===== config.mk =====
export PLATFORM = asap7
export DESIGN_NAME = inst_decode_stage
export DESIGN_NICKNAME = d
export VERILOG_FILES = /design/src/rtl/inst_decode_stage.sv
export SDC_FILE = /design/constraint.sdc
export NUM_CORES = 1
export LEC_CHECK = 0
export BUFFER_PORTS_ARGS = -buffer_cell BUFx2_ASAP7_75t_R
export CORE_AREA = 1 1 11.6 9.2
export CORNER = TC
export DETAILED_ROUTE_END_ITERATION = 8
export DIE_AREA = 0 0 12.6 10.2
export PLACE_DENSITY = 0.65
export REMOVE_ABC_BUFFERS = 1
export SYNTH_ARGS = -nofsm -noshare
export SYNTH_HDL_FRONTEND = slang
export SYNTH_SLANG_ARGS = --single-unit
export TNS_END_PERCENT = 10

===== constraint.sdc =====
# times in ps, capacitances in fF
create_clock -name clk -period 613 [get_ports clk]
set_input_delay 30.65 -clock clk [delete_from_list [all_inputs] [get_ports clk]]
set_output_delay 30.65 -clock clk [all_outputs]
set_load 5 [all_outputs]

===== src/rtl/inst_decode_stage.sv =====
// Registered decode stage for the 9-bit ISA: one-entry valid/ready buffer between
// fetch and execute, with halt tracking and a saturating illegal-encoding counter.

package inst_decode_pkg;

    typedef enum logic [1:0] {
        IT_I = 2'd0,
        IT_M = 2'd1,
        IT_B = 2'd2,
        IT_R = 2'd3
    } inst_type_e;

    typedef enum logic [2:0] {
        OP_LW    = 3'd0,
        OP_SW    = 3'd1,
        OP_SET   = 3'd2,
        OP_MOV   = 3'd3,
        OP_BR    = 3'd4,
        OP_R_ALU = 3'd5,
        OP_R_SHF = 3'd6,
        OP_R_NEG = 3'd7
    } opcode_e;

    localparam logic [1:0] FUN_SHF_RSVD = 2'd3;
    localparam logic [1:0] FUN_HALT     = 2'd3;

    typedef struct packed {
        inst_type_e itype;
        logic [2:0] opcode;
        logic [1:0] funct;
        logic [2:0] rd;
        logic [2:0] rs;
        logic [7:0] imm;
        logic       reg_we;
        logic       mem_rd;
        logic       mem_wr;
        logic       branch;
        logic       halt;
        logic       illegal;
    } dec_t;

endpackage

module inst_decode_stage
    import inst_decode_pkg::*;
#(
    parameter int unsigned PC_W   = 8,
    parameter int unsigned ILL_CW = 4
) (
    input  logic              clk,
    input  logic              rst_n,
    input  logic              in_valid,
    output logic              in_ready,
    input  logic [8:0]        in_inst,
    input  logic [PC_W-1:0]   in_pc,
    input  logic              flush,
    input  logic              resume,
    output logic              out_valid,
    input  logic              out_ready,
    output logic [PC_W-1:0]   out_pc,
    output logic [1:0]        out_type,
    output logic [2:0]        out_opcode,
    output logic [1:0]        out_funct,
    output logic [2:0]        out_rd,
    output logic [2:0]        out_rs,
    output logic [7:0]        out_imm,
    output logic              out_reg_we,
    output logic              out_mem_rd,
    output logic              out_mem_wr,
    output logic              out_branch,
    output logic              out_halt,
    output logic              out_illegal,
    output logic              halted,
    output logic [ILL_CW-1:0] ill_count
);

    typedef enum logic [1:0] {
        ST_RUN       = 2'd0,
        ST_HALT_PEND = 2'd1,
        ST_HALTED    = 2'd2
    } state_e;

    state_e             state_q;
    logic               out_valid_q;
    dec_t               dec_q;
    dec_t               dec_d;
    logic [PC_W-1:0]    pc_q;
    logic [ILL_CW-1:0]  ill_count_q;
    logic               accept;

    // Field decode of the word currently offered by fetch
    always_comb begin
        dec_d        = '0;
        dec_d.opcode = in_inst[8:6];
        case (opcode_e'(in_inst[8:6]))
            OP_LW: begin
                dec_d.itype  = IT_I;
                dec_d.rd     = {1'b0, in_inst[5:4]};
                dec_d.imm    = {4'b0000, in_inst[3:0]};
                dec_d.mem_rd = 1'b1;
                dec_d.reg_we = 1'b1;
            end
            OP_SW: begin
                dec_d.itype  = IT_I;
                dec_d.rd     = {1'b0, in_inst[5:4]};
                dec_d.imm    = {4'b0000, in_inst[3:0]};
                dec_d.mem_wr = 1'b1;
            end
            OP_SET: begin
                dec_d.itype  = IT_I;
                dec_d.imm    = {2'b00, in_inst[5:0]};
                dec_d.reg_we = 1'b1;
            end
            OP_MOV: begin
                dec_d.itype  = IT_M;
                dec_d.rd     = in_inst[5:3];
                dec_d.rs     = in_inst[2:0];
                dec_d.reg_we = 1'b1;
            end
            OP_BR: begin
                dec_d.itype  = IT_B;
                dec_d.funct  = in_inst[5:4];
                dec_d.imm    = {{4{in_inst[3]}}, in_inst[3:0]};
                dec_d.branch = 1'b1;
            end
            default: begin
                dec_d.itype = IT_R;
                dec_d.funct = in_inst[5:4];
                dec_d.rd    = {1'b0, in_inst[3:2]};
                dec_d.rs    = {1'b0, in_inst[1:0]};
                if (in_inst[8:6] == OP_R_SHF && in_inst[5:4] == FUN_SHF_RSVD) begin
                    dec_d.illegal = 1'b1;
                end else if (in_inst[8:6] == OP_R_NEG && in_inst[5:4] == FUN_HALT) begin
                    dec_d.halt = 1'b1;
                end else begin
                    dec_d.reg_we = 1'b1;
                end
            end
        endcase
    end

    // A flush cycle never accepts; only RUN accepts new words
    assign in_ready = (~out_valid_q | out_ready) & (state_q == ST_RUN) & ~flush;
    assign accept   = in_valid & in_ready;

    always_ff @(posedge clk or negedge rst_n) begin
        if (!rst_n) begin
            state_q     <= ST_RUN;
            out_valid_q <= 1'b0;
            dec_q       <= '0;
            pc_q        <= '0;
            ill_count_q <= '0;
        end else begin
            if (flush) begin
                out_valid_q <= 1'b0;
            end else if (accept) begin
                out_valid_q <= 1'b1;
                dec_q       <= dec_d;
                pc_q        <= in_pc;
            end else if (out_ready) begin
                out_valid_q <= 1'b0;
            end

            if (accept && dec_d.illegal && (ill_count_q != {ILL_CW{1'b1}})) begin
                ill_count_q <= ill_count_q + ILL_CW'(1);
            end

            case (state_q)
                ST_RUN: begin
                    if (accept && dec_d.halt) state_q <= ST_HALT_PEND;
                end
                ST_HALT_PEND: begin
                    if (flush)                          state_q <= ST_RUN;
                    else if (out_valid_q && out_ready)  state_q <= ST_HALTED;
                end
                ST_HALTED: begin
                    if (resume) state_q <= ST_RUN;
                end
                default: state_q <= ST_RUN;
            endcase
        end
    end

    assign out_valid   = out_valid_q;
    assign out_pc      = pc_q;
    assign out_type    = dec_q.itype;
    assign out_opcode  = dec_q.opcode;
    assign out_funct   = dec_q.funct;
    assign out_rd      = dec_q.rd;
    assign out_rs      = dec_q.rs;
    assign out_imm     = dec_q.imm;
    assign out_reg_we  = dec_q.reg_we;
    assign out_mem_rd  = dec_q.mem_rd;
    assign out_mem_wr  = dec_q.mem_wr;
    assign out_branch  = dec_q.branch;
    assign out_halt    = dec_q.halt;
    assign out_illegal = dec_q.illegal;
    assign halted      = (state_q == ST_HALTED);
    assign ill_count   = ill_count_q;

endmodule


=== Yosys cells after proc, flatten, opt, wreduce, memory -nomap -nowiden ===
Index checks and enable logic that the tools add are counted.

* Register bits after elaboration: 42
* Bits of input ports: 23
* Output and inout port bits: 42
* Logic and storage cells: 78

* Add/subtract/negate cells: 1
* Eq/ne operators: 13
* Multiplexer cells: 23
* Bitwise logic cells: 6
* Reductions and logical operators: 19

{| class="wikitable"
|+ Operator list
! operator !! number
|-
| 8-bit one-hot mux with 3 select lines || 1
|-
| 2-bit two-way mux || 6
|-
| 2-bit one-hot mux with 3 select lines || 2
|-
| 1-bit two-way mux || 11
|-
| 3-bit equality test, second input constant || 3
|-
| 3-bit one-hot mux with 3 select lines || 1
|-
| 4-bit OR reduction || 2
|-
| 3-bit by 2-bit equality test with 1-bit output, second input constant || 2
|-
| 1-bit logical AND || 6
|-
| 3-bit one-hot mux with 2 select lines || 1
|-
| 2-bit OR reduction || 3
|-
| 3-bit OR reduction || 2
|-
| 5-bit OR reduction || 1
|-
| 4-bit by 1-bit adder with 4-bit output, second input constant || 1
|-
| 2-bit equality test, second input constant || 2
|-
| 4-bit inequality test, second input constant || 1
|-
| 1-bit bitwise AND || 3
|-
| 3-bit by 1-bit equality test with 1-bit output, second input constant || 1
|-
| 3-bit zero test || 1
|-
| 3-bit inequality test, second input constant || 1
|-
| 3-bit AND reduction || 1
|-
| 3-bit nonzero test || 1
|-
| 2-bit by 1-bit equality test with 1-bit output, second input constant || 1
|-
| 2-bit zero test || 1
|-
| other kinds (6) || 7
|}

=== Depth between registers and ports, before layout ===
Gate-level depths: netlist (run 1).

* Depth after elaboration: 8
* Mapped depth: 6
* Gate-level depth less buffers: 4

=== Worst setup path before layout (run 1) ===
Ideal clock, no wire load.

* Kind: reg-to-reg
* Start point: reg out_valid_q, in the netlist out_valid
* End point: reg dec_q (netlist bit out_branch)
* Library setup time: 26.9 ps
* Arrival: 219.9 ps
* Data required time: 586.1 ps
* Slack: 366.2 ps
* Cell stages (with the launch flop): 7
* Path buffers: 2
* Period minus slack after synthesis: 246.8 ps
* Cell sequence: DFFASRHQNx1 > NOR2x1 > OR5x1 > BUFx6f > BUFx12f > OR4x1 > OAI21x1

* Longest elaborated chain between the ends: 6

{| class="wikitable"
|+ RTL lines
! item !! line !! text
|-
| start: declaration || 84 || <nowiki>logic out_valid_q;</nowiki>
|-
| start signal: assignment || 149 || <nowiki>out_valid_q <= 1'b0;</nowiki>
|-
| start signal: assignment || 155 || <nowiki>out_valid_q <= 1'b0;</nowiki>
|-
| start signal: assignment || 157 || <nowiki>out_valid_q <= 1'b1;</nowiki>
|-
| 1-bit NOT || 143 || <nowiki>assign in_ready = (~out_valid_q | out_ready) & (state_q == ST_RUN) & ~flush;</nowiki>
|-
| 1-bit OR || 143 ||
|-
| 1-bit bitwise AND (2 in series) || 143 ||
|-
| 1-bit bitwise AND || 144 || <nowiki>assign accept = in_valid & in_ready;</nowiki>
|-
| 2-bit AND reduction (no line) || -- ||
|-
| end signal: assignment || 150 || <nowiki>dec_q <= '0;</nowiki>
|-
| end signal: assignment || 158 || <nowiki>dec_q <= dec_d;</nowiki>
|-
| end: declaration || 85 || <nowiki>dec_t dec_q;</nowiki>
|}

No other way between the ends.
A chain may end at the register's enable or synchronous reset.

=== Worst setup path in the final report (run 1) ===
* Start point: reg out_valid_q, in the netlist out_valid
* End point: reg dec_q (netlist bit out_imm[2])

Same word-level chain as after synthesis.

==> flow_metrics.py, run 1 <==
metrics = {
    "yosys": {
        "yosys_warnings": 1,
        "synth_seq_cells": 40,
        "yosysSeqAreaShare_pct": 52.7,
        "synth_comb_area_leader": "compound AO/OA/AOI/OAI gates",
        "async_flop_share_pct": 100,
        "synth_xor_area_share_pct": 0.557,
        "mappedNetlistArea_sq_um": 28.8,
        "synthCells": 202,
        "synth_top_flop_cell": "DFFASRHQNx1",
        "yosys.area_share.simple_pct": 16.8,
        "synth_compound_area_share_pct": 17.6,
        "synth_cell_type_count": 31,
        "synthAdderAreaFrac_pct": 0.456,
        "postSynthAreaPerCell_sq_um": 0.142,
    },
    "power": {
        "leakagePower_uw": 0.0245,
        "ir_drop_mv": 1.54,
        "p_per_area_nw_per_um2": 5010,
        "power.total_uw": 186,
    },
    "finish": {
        "fillers": 477,
        "final_nets": 330,
        "diodes": 0,
        "stdcell_count": 368,
        "drive_gt1_share_pct": 35.7,
        "syn2layout_area_growth_pct": 28.9,
    },
    "clock_network": {
        "insertion_delay_ps": 54,
        "cts-buffers-inserted": 5,
        "clock_path_buffers": 2,
        "htree_levels": 2,
        "cts_resized": 0,
        "ctsRootBufferMaster": "BUFx2",
        "cts.sinks": 40,
        "clkSlewWorstSetupHoldPaths_ps": 39,
        "cts_tree": "built",
    },
    "floorplan": {
        "start_util_pct": 33.7,
        "core_region_area_sq_um": 85.3,
        "core.rowCount": 30,
        "fp.dieW_um": 12.6,
        "die_h_um": 10.2,
        "dieArea_sq_um": 129,
        "ios": 65,
    },
    "timing": {
        "fin_skew_ps": 5.23,
        "max-slew-margin-rel_pct": 46.1,
        "hold_viol": 0,
        "tns_ps": 0,
        "fmaxAchievable_ghz": 3.35,
        "finalCritPeriodShare_pct": 48.7,
        "drv_slew": 0,
        "worst_pin_slew_ps": 172,
        "layout_min_cycle_time_ps": 299,
        "grt_setup_unrepaired": "no",
        "setup_violations": 0,
    },
    "routing": {
        "viasPerCell": 5.85,
        "wl_per_cell_um": 1.64,
        "drtIter0Drc": 44,
        "finalWirelength_um": 602,
        "route.detailed.drc": 0,
        "postRouteAntennaNets": 0,
        "first_pass_iters": 3,
        "num_vias": 2153,
    },
    "global_routing": {
        "gr-usage-all-layers_pct": 5.72,
        "grt_overflow": 0,
        "grt_pass1_vias": 2003,
        "grt_max_degree": 41,
        "grt_pass1_wl_um": 943,
    },
    "setup_path": {
        "cp_common_cell": "NOR2x1",
        "cp_max_fo": 28,
        "cp.arrival_ps": 337,
        "critPathRequiredTime_ps": 651,
        "worstSetupPathType": "reg -> reg",
        "crit_chain": "NOR2x1 > OR5x1 > BUFx3 > NOR2x1 > AO22x1",
        "slowest_stage": "OR5x1",
        "start_kind": "flip-flop",
        "slowest_delay_ps": 76,
        "endpoint_kind": "flip-flop",
    },
    "hold_path": {
        "hp-class": "in -> reg",
    },
    "job": {
        "max_cap_viol_count": 0,
    },
    "placement": {
        "finalWeightedCongestion": 0.534,
        "port_buffers": 64,
        "dp_hpwl_um": 452,
        "dp.cells": 354,
    },
    "outcome": {
        "status": "completed",
    },
}
-- worst paths after layout --
| kind | startpoint | end | slack [ps] | cells after the start |
|---|---|---|---|---|
| max | out_valid | out_imm[2] | 314 | 5 |
| min | out_ready | state_q[0] | 1 | 3 |
| max reg2reg | out_valid | out_imm[2] | 314 | 5 |
| min reg2reg | out_branch | out_branch | 55 | 1 |
| max in group asynchronous | rst_n | out_halt | 574 | 1 |
| min in group asynchronous | rst_n | out_funct[0] | 2 | 1 |
-- cell usage after synthesis (all sizes together) (2+ instances only) --
library cell  number  area [sq um]
OR2                2         0.175
OR4                3         0.306
AND4               2         0.204
AND2              16          1.40
AOI21              5         0.583
OA21               4         0.408
OR3                3         0.262
OA211              3         0.350
OR5                2         0.233
AO221              2         0.292
BUF               12          1.20
AND3               9         0.787
INV               50          2.19
AND5               5         0.758
AO22               6         0.787
AO21              21          1.84
NOR2               4         0.350
NAND2              4         0.350
OA22               3         0.437
DFFASRHQN         40          15.2
-- cells in the final DEF (no fill, tap or decap) --
master	synthesis	routed
OA211x2	3	3
OR3x1	3	3
BUFx10	0	2
OAI21x1	1	1
AO32x1	1	1
AOI22x1	1	1
AND5x1	4	4
AND2x2	16	16
OR4x1	3	3
TIEHIx1	1	40
OA22x2	3	3
BUFx3	1	1
AND5x2	1	1
OA21x2	4	4
INVx5	0	1
AO21x1	21	21
NOR2x1	4	4
NAND2x1	4	4
MAJx2	1	1
AO221x1	2	2
INVx1	50	50
XNOR2x2	1	1
OR5x1	2	2
AND4x1	2	2
OR2x2	2	2
BUFx2	8	75
AND3x1	9	9
AO22x1	6	6
DFFASRHQNx1	40	40
AOI21x1	5	5
-- per-stage QoR --
step	setup slack [ps]	hold WS [ps]	cell area, sq um	util (%)
2_1_floorplan	303	9.49	29.3	-
3_3_place_gp	325	56.2	35.8	42.0
3_5_place_dp	320	56.4	35.8	42.0
4_1_cts	315	1.68	37.1	43.5
5_1_grt	303	0.313	37.1	43.5
6_report	314	1.46	37.1	43.5
-- kinds of logic after synthesis --
| group | count (synthesis) |
|---|---|
| compound gates | 47 |
| flops | 40 |
| other cells | 1 |
| buf+inv | 62 |
| simple gates | 50 |
| xor+xnor | 1 |
| fa+ha+maj | 1 |
-- worst max-delay path: cells and delay by family (launching register included) --
| family | cells | cell delay (ps) |
|---|---|---|
| AO/OA/AOI/OAI | 1 | 26 |
| AND/OR/NAND/NOR | 3 | 126 |
| flip-flops | 1 | 71 |
| buffers and inverters | 1 | 54 |
-- layer usage --
| metal | GRT usage (%) | vias up | wire length, um |
|---|---|---|---|
| M1 | - | 822 | - |
| M2 | 14.0 | 1151 | 254 |
| M3 | 9.48 | 141 | 247 |
| M4 | 2.73 | 39 | 70 |
| M5 | 2.04 | 0 | 30 |
| M6 | 0 | 0 | 0 |
| M7 | 0 | - | 0 |
-- flip-flops by register name (all words and copies together) (netlist names) --
| signal | count |
|---|---|
| out_branch | 1 |
| out_rd | 3 |
| out_type | 2 |
| out_opcode | 2 |
| out_mem_wr | 1 |
| out_imm | 7 |
| out_rs | 3 |
| out_mem_rd | 1 |
| out_valid | 1 |
| out_funct | 2 |
| out_reg_we | 1 |
| out_halt | 1 |
| state_q | 2 |
| out_illegal | 1 |
| out_pc | 8 |
| ill_count | 4 |
-- cell type report --
class | instances | area (sq um) | area share (%)
Clock inverter | 1 | 0.102 | 0.275
Tap cell | 60 | 1.75 | 4.72
Sequential cell | 40 | 15.2 | 40.9
Tie cell | 40 | 1.75 | 4.72
Clock buffer | 7 | 0.773 | 2.08
Multi-Input combinational cell | 99 | 10.2 | 27.5
Inverter | 50 | 2.19 | 5.89
Timing Repair Buffer | 71 | 5.19 | 14.0
-- report_power, final --
part	internal (uW)	switching [uW]	leakage, uW
combinational	22.5	39.8	0.0168
sequential	69.7	4.31	0.00661
clock	23.0	26.5	0.00108
total	115	70.6	0.0245
-- repair_timing --
action	4_1_cts	5_1_grt
setup buffers	0	0
hold buffers	6	0
endpoints found under the hold margin	7	0
No activity file was read; power rests on OpenSTA's default activity.
==> run 2, diff against run 1 <==
--- a/config.mk
+++ b/config.mk
@@ -5,12 +5,13 @@
 export SDC_FILE = /design/constraint.sdc
 export NUM_CORES = 1
 export LEC_CHECK = 0
+export ABC_AREA = 1
 export BUFFER_PORTS_ARGS = -buffer_cell BUFx2_ASAP7_75t_R
-export CORE_AREA = 1 1 11.6 9.2
+export CORE_AREA = 1 1 12 9.5
 export CORNER = TC
 export DETAILED_ROUTE_END_ITERATION = 8
-export DIE_AREA = 0 0 12.6 10.2
-export PLACE_DENSITY = 0.65
+export DIE_AREA = 0 0 13 10.5
+export PLACE_DENSITY = 0.64
 export REMOVE_ABC_BUFFERS = 1
 export SYNTH_ARGS = -nofsm -noshare
 export SYNTH_HDL_FRONTEND = slang
==> constraint.sdc (replaced) <==
# times in ps, capacitances in fF
create_clock -name clk -period 285 [get_ports clk]
set_input_delay 14.25 -clock clk [delete_from_list [all_inputs] [get_ports clk]]
set_output_delay 14.25 -clock clk [all_outputs]
set_load 5 [all_outputs]
==> run 2 against run 1 <==
The flow now finishes with violations (hold timing). Non-clock buffer count grew 24. Flip-flop and latch count unchanged. Global-route usage shrank 0.26 points. Wire length fell by 3.0%. Power rose by 120%. Critical path type unchanged. Highest routed layer unchanged.
==> flow_metrics.py, run 2 <==
metrics = {
    "yosys": {
        "synth_largest_area_cell": "DFFASRHQNx1",
        "synth_top_flop_cell": "DFFASRHQNx1",
        "mappedNetlistArea_sq_um": 31.1,
        "synthTopCellsByArea": "DFFASRHQNx1 (49%), INVx1 (7.2%), OAI21x1 (6.4%)",
        "postSynthAreaPerCell_sq_um": 0.140,
        "yosysSeqAreaShare_pct": 48.7,
        "synth.most_common_cell": "INVx1",
        "async_flop_share_pct": 100,
        "synth_seq_cells": 40,
        "synth_common_cells": "INVx1 (51), DFFASRHQNx1 (40), AO21x1 (17), OAI21x1 (17), NAND2x1 (16)",
        "synthCells": 222,
        "synth_top_area_share_pct": 48.7,
        "synth_cell_type_count": 27,
        "yosys_warnings": 1,
    },
    "clock_network": {
        "htree_levels": 2,
        "cts_tree": "built",
        "clock_path_buffers": 2,
        "cts_resized": 0,
        "cts.sinks": 40,
        "cts_setup_buffers": 0,
        "ctsRootBufferMaster": "BUFx4",
        "insertion_delay_ps": 56,
        "cts-buffers-inserted": 5,
        "clkSlewWorstSetupHoldPaths_ps": 23,
    },
    "finish": {
        "drive_gt1_share_pct": 39.8,
        "layout_commonest_cell": "BUFx2",
        "syn2layout_area_growth_pct": 32.7,
        "fillers": 524,
        "stdcell_count": 416,
        "final_nets": 377,
        "largest_register_ffs": 8,
        "stdcell_area_sq_um": 41.3,
        "most-common-layout-cells": "BUFx2 (94), INVx1 (51), DFFASRHQNx1 (40), TIEHIx1 (40)",
        "diodes": 0,
    },
    "global_routing": {
        "grt_max_degree": 41,
        "gr-usage-all-layers_pct": 5.46,
        "grt_pass1_vias": 2216,
        "grt_pass1_wl_um": 961,
        "grt_overflow": 0,
    },
    "timing": {
        "finalCritPeriodShare_pct": 86.4,
        "hold_viol": 5,
        "setup_violations": 0,
        "fin_skew_ps": 4.18,
        "layout_min_cycle_time_ps": 246,
        "fmaxAchievable_ghz": 4.06,
        "grt_setup_unrepaired": "no",
        "max-slew-margin-rel_pct": 40.4,
        "whs_ps": -3.70,
        "drv_slew": 0,
        "setup_ws_ps": 38.9,
        "worst_pin_slew_ps": 191,
    },
    "power": {
        "leakagePower_uw": 0.0286,
        "p_per_area_nw_per_um2": 10000,
        "power.total_uw": 414,
        "ir_drop_mv": 3.01,
    },
    "placement": {
        "port_buffers": 64,
        "dp.cells": 380,
        "post-place-ws_ps": 43.3,
        "finalWeightedCongestion": 0.518,
        "dpl_cell_area_sq_um": 38.4,
        "dp_hpwl_um": 454,
    },
    "routing": {
        "drtIter0Drc": 24,
        "num_vias": 2176,
        "finalWirelength_um": 584,
        "route.detailed.drc": 0,
        "wl_per_cell_um": 1.40,
        "postRouteAntennaNets": 0,
        "viasPerCell": 5.23,
        "first_pass_iters": 2,
    },
    "setup_path": {
        "startpoint": "state_q[1]",
        "worstSetupPathType": "reg -> reg",
        "critPathRequiredTime_ps": 334,
        "endpoint_kind": "flip-flop",
        "start_kind": "flip-flop",
        "rr_endpoint": "out_rs[0]",
        "r2r-start": "state_q[1]",
        "cp.arrival_ps": 295,
        "ff2ff_setup_slack_ps": 39,
        "cp_max_fo": 28,
        "worstRegToRegCells": 6,
    },
    "floorplan": {
        "ios": 65,
        "core_region_area_sq_um": 91.8,
        "start_util_pct": 33.9,
        "core.rowCount": 31,
        "dieArea_sq_um": 137,
        "fp.dieW_um": 13,
        "die_h_um": 10.5,
    },
    "job": {
        "max_cap_viol_count": 0,
    },
    "outcome": {
        "status": "finished with violations",
        "violations": "hold timing",
    },
    "hold_path": {
        "hp-class": "in -> async",
    },
}
[run 2: cells by family (layout without fill, tap and decap cells)]
| logic type | Yosys count | after routing | share of synthesized area, % |
|---|---|---|---|
| flops | 40 | 40 | 48.7 |
| xor+xnor | 3 | 3 | 1.55 |
| simple gates | 68 | 68 | 22.2 |
| buf+inv | 66 | 159 | 12.1 |
| other cells | 1 | 40 | 0.141 |
| compound gates | 44 | 44 | 15.3 |
[run 2: worst max path at each step]
stage          depth (start not counted)            to  slack [ps]
6_report                               6     out_rs[0]          39
5_1_grt                                6     out_rs[0]          26
4_1_cts                                6     out_rs[0]          40
3_5_place_dp                           6  ill_count[0]          43
3_3_place_gp                           6  ill_count[0]          47
2_1_floorplan                          6  ill_count[0]         -29
[run 2: timing repair]
| item | 4_1_cts | 5_1_grt |
|---|---|---|
| hold buffers | 29 | 0 |
| hold endpoints to repair | 61 | 0 |
| endpoints found under the setup margin | 0 | 0 |
[run 2: report_power, final]
group | switching, uW | internal (uW)
logic | 92.9 | 59.1
registers | 12.1 | 149
clock network | 50.8 | 49.9
[run 2: through the flow]
| stage | setup TNS, ps | hold slack [ps] | utilization (%) |
|---|---|---|---|
| finish | 0 | -3.70 | 45.0 |
| CTS | 0 | 0.677 | 45.0 |
| detailed placement | 0 | 39.1 | 41.9 |
| global placement | 0 | 38.8 | 41.9 |
| global route | 0 | 0.584 | 45.0 |
| floorplan | -160 | -6.91 | - |
[run 2: worst max-delay path, cell delays in order (launching register included)]
cell,delay (ps)
DFFASRHQNx1,75
NAND2x2,25
NOR2x2,19
NAND3x2,21
INVx4,33
NAND2x1,39
OAI22x1,20
[run 2: layout make-up]
class                           instances  area (sq um)  share of cell area (%)
Clock buffer                            7         0.787                    1.91
Inverter                               57          2.64                    6.39
Multi-Input combinational cell        115          12.1                    29.4
Sequential cell                        40          15.2                    36.7
Tap cell                               62          1.81                    4.38
Tie cell                               40          1.75                    4.24
Timing Repair Buffer                   95          7.01                    17.0
[run 2: metal layers]
layer | wire length, um | vias to the layer above | global-route usage (%)
M7 | 0 | - | 0
M6 | 0 | 0 | 0
M5 | 25 | 0 | 1.77
M4 | 51 | 42 | 2.46
M3 | 269 | 107 | 10.4
M2 | 238 | 1141 | 12.2
M1 | - | 886 | -
==> run 3, diff against run 2 <==
--- a/config.mk
+++ b/config.mk
@@ -11,6 +11,7 @@
 export CORNER = TC
 export DETAILED_ROUTE_END_ITERATION = 8
 export DIE_AREA = 0 0 13 10.5
+export GPL_TIMING_DRIVEN = 0
 export PLACE_DENSITY = 0.64
 export REMOVE_ABC_BUFFERS = 1
 export SYNTH_ARGS = -nofsm -noshare
==> run 3 against run 2 <==
Clock skew fell by 0.53 ps. Largest cell class unchanged. The run now ends clean. Highest routed layer unchanged. Register-to-register slack worse by 13 ps. Via count increased by 6.9%. Wire length rose by 14%. Sequential share of layout area fell by 0.67 points. Die area is the same. Flip-flop and latch count stayed put.
==> flow_metrics.py, run 3 (synthesis gave the netlist of run 2 again) <==
metrics = {
    "global_routing": {
        "grt_pass1_wl_um": 1090,
        "grt_pass1_vias": 2317,
        "grt_max_degree": 41,
        "grt_overflow": 0,
        "gr-usage-all-layers_pct": 6.31,
    },
    "floorplan": {
        "start_util_pct": 33.9,
        "fp.dieW_um": 13,
        "dieArea_sq_um": 137,
        "ios": 65,
        "core.rowCount": 31,
        "core_region_area_sq_um": 91.8,
        "die_h_um": 10.5,
    },
    "timing": {
        "layout_min_cycle_time_ps": 259,
        "fin_skew_ps": 3.65,
        "whs_ps": 2.61,
        "max-slew-margin-rel_pct": 44.7,
        "grt_setup_unrepaired": "no",
        "fmaxAchievable_ghz": 3.86,
        "worst_pin_slew_ps": 177,
        "hold_viol": 0,
        "drv_slew": 0,
        "finalCritPeriodShare_pct": 91.0,
        "setup_violations": 0,
    },
    "finish": {
        "syn2layout_area_growth_pct": 35.2,
        "stdcell_count": 421,
        "largest_register_ffs": 8,
        "multi_input_area_sq_um": 12.6,
        "diodes": 0,
        "final_nets": 381,
        "seq_area_sq_um": 15.2,
        "fillers": 505,
        "most-common-layout-cells": "BUFx2 (95), INVx1 (51), DFFASRHQNx1 (40), TIEHIx1 (40)",
        "drive_gt1_share_pct": 40.4,
        "layout_commonest_cell": "BUFx2",
    },
    "clock_network": {
        "insertion_delay_ps": 56,
        "clkSlewWorstSetupHoldPaths_ps": 25,
        "htree_levels": 2,
        "cts_tree": "built",
        "clock_path_buffers": 2,
        "ctsRootBufferMaster": "BUFx4",
        "cts.sinks": 40,
        "cts-buffers-inserted": 5,
    },
    "job": {
        "max_cap_viol_count": 0,
    },
    "setup_path": {
        "start_kind": "flip-flop",
        "critPathRequiredTime_ps": 325,
        "cp.arrival_ps": 299,
        "endpoint_kind": "flip-flop",
        "worstSetupPathType": "reg -> reg",
        "cp_max_fo": 10,
        "worstRegToRegCells": 5,
        "rr_endpoint": "out_pc[5]",
        "r2r-start": "state_q[1]",
        "ff2ff_setup_slack_ps": 26,
    },
    "routing": {
        "first_pass_iters": 2,
        "drtIter0Drc": 61,
        "viasPerCell": 5.53,
        "num_vias": 2327,
        "m2Wirelength_um": 271,
        "route.detailed.drc": 0,
        "wl_per_cell_um": 1.58,
        "m4WireLength_um": 51,
        "postRouteAntennaNets": 0,
        "wl_m3_um": 308,
        "finalWirelength_um": 667,
    },
    "outcome": {
        "status": "completed",
    },
    "placement": {
        "finalWeightedCongestion": 0.521,
        "dp.cells": 378,
        "dp_hpwl_um": 439,
        "port_buffers": 64,
    },
    "power": {
        "leakagePower_uw": 0.0294,
        "p_per_area_nw_per_um2": 10100,
        "ir_drop_mv": 3.04,
        "power.total_uw": 425,
    },
    "hold_path": {
        "hp-class": "in -> async",
    },
}
run 3: power by group:
group          total, uW  internal (uW)  switching [uW]
clock network        108           51.4            56.5
logic                156           60.1            95.9
registers            161            149            11.8
run 3: timing repair:
item | CTS | global route
resized for setup | 3 | 0
hold endpoints to repair | 62 | 0
hold buffers | 30 | 0
pin swaps | 1 | 1
cloned | 3 | 0
setup buffers | 0 | 2
endpoints found under the setup margin | 33 | 4
run 3: layer usage:
metal	global-route usage, %	share of wire, %	vias to the layer above
M2	14.1	41	1275
M1	-	-	899
M6	0	0	0
M7	0	0	-
M4	2.55	7.6	42
M5	2.35	5.2	0
M3	12.0	46	111
run 3: worst max-delay path by stage:
| stage | start | to |
|---|---|---|
| after global placement | state_q[1] | out_rs[1] |
| after floorplan | state_q[1] | ill_count[0] |
| after CTS | state_q[1] | ill_count[0] |
| after detailed placement | state_q[1] | out_rs[0] |
| after global routing | state_q[1] | out_pc[4] |
| final | state_q[1] | out_pc[5] |
run 3: through the flow:
step	util (%)	TNS, ps	area, sq um	setup slack (ps)
4_1_cts	45.5	0	41.8	0.773
3_5_place_dp	41.6	-1237	38.2	-71.6
2_1_floorplan	-	-160	31.7	-28.8
5_1_grt	45.9	0	42.1	14.7
6_report	45.9	0	42.1	25.6
3_3_place_gp	41.6	-1225	38.2	-71.2
run 3: layout make-up:
class,instances,area share [%]
clock buffers,7,1.87
inverters,57,6.34
clock inverters,1,0.173
flip-flops and latches,40,36.0
repair inverters,1,0.208
well taps,62,4.30
multi-input cells,117,29.9
repair buffers,96,17.0
tie cells,40,4.16
run 3: critical path, stage by stage, from the launching register on:
cell	delay (ps)
DFFASRHQNx1	79
NAND2x2	26
NOR2x2	27
NAND3x1	58
AND2x2	36
AO21x1	15
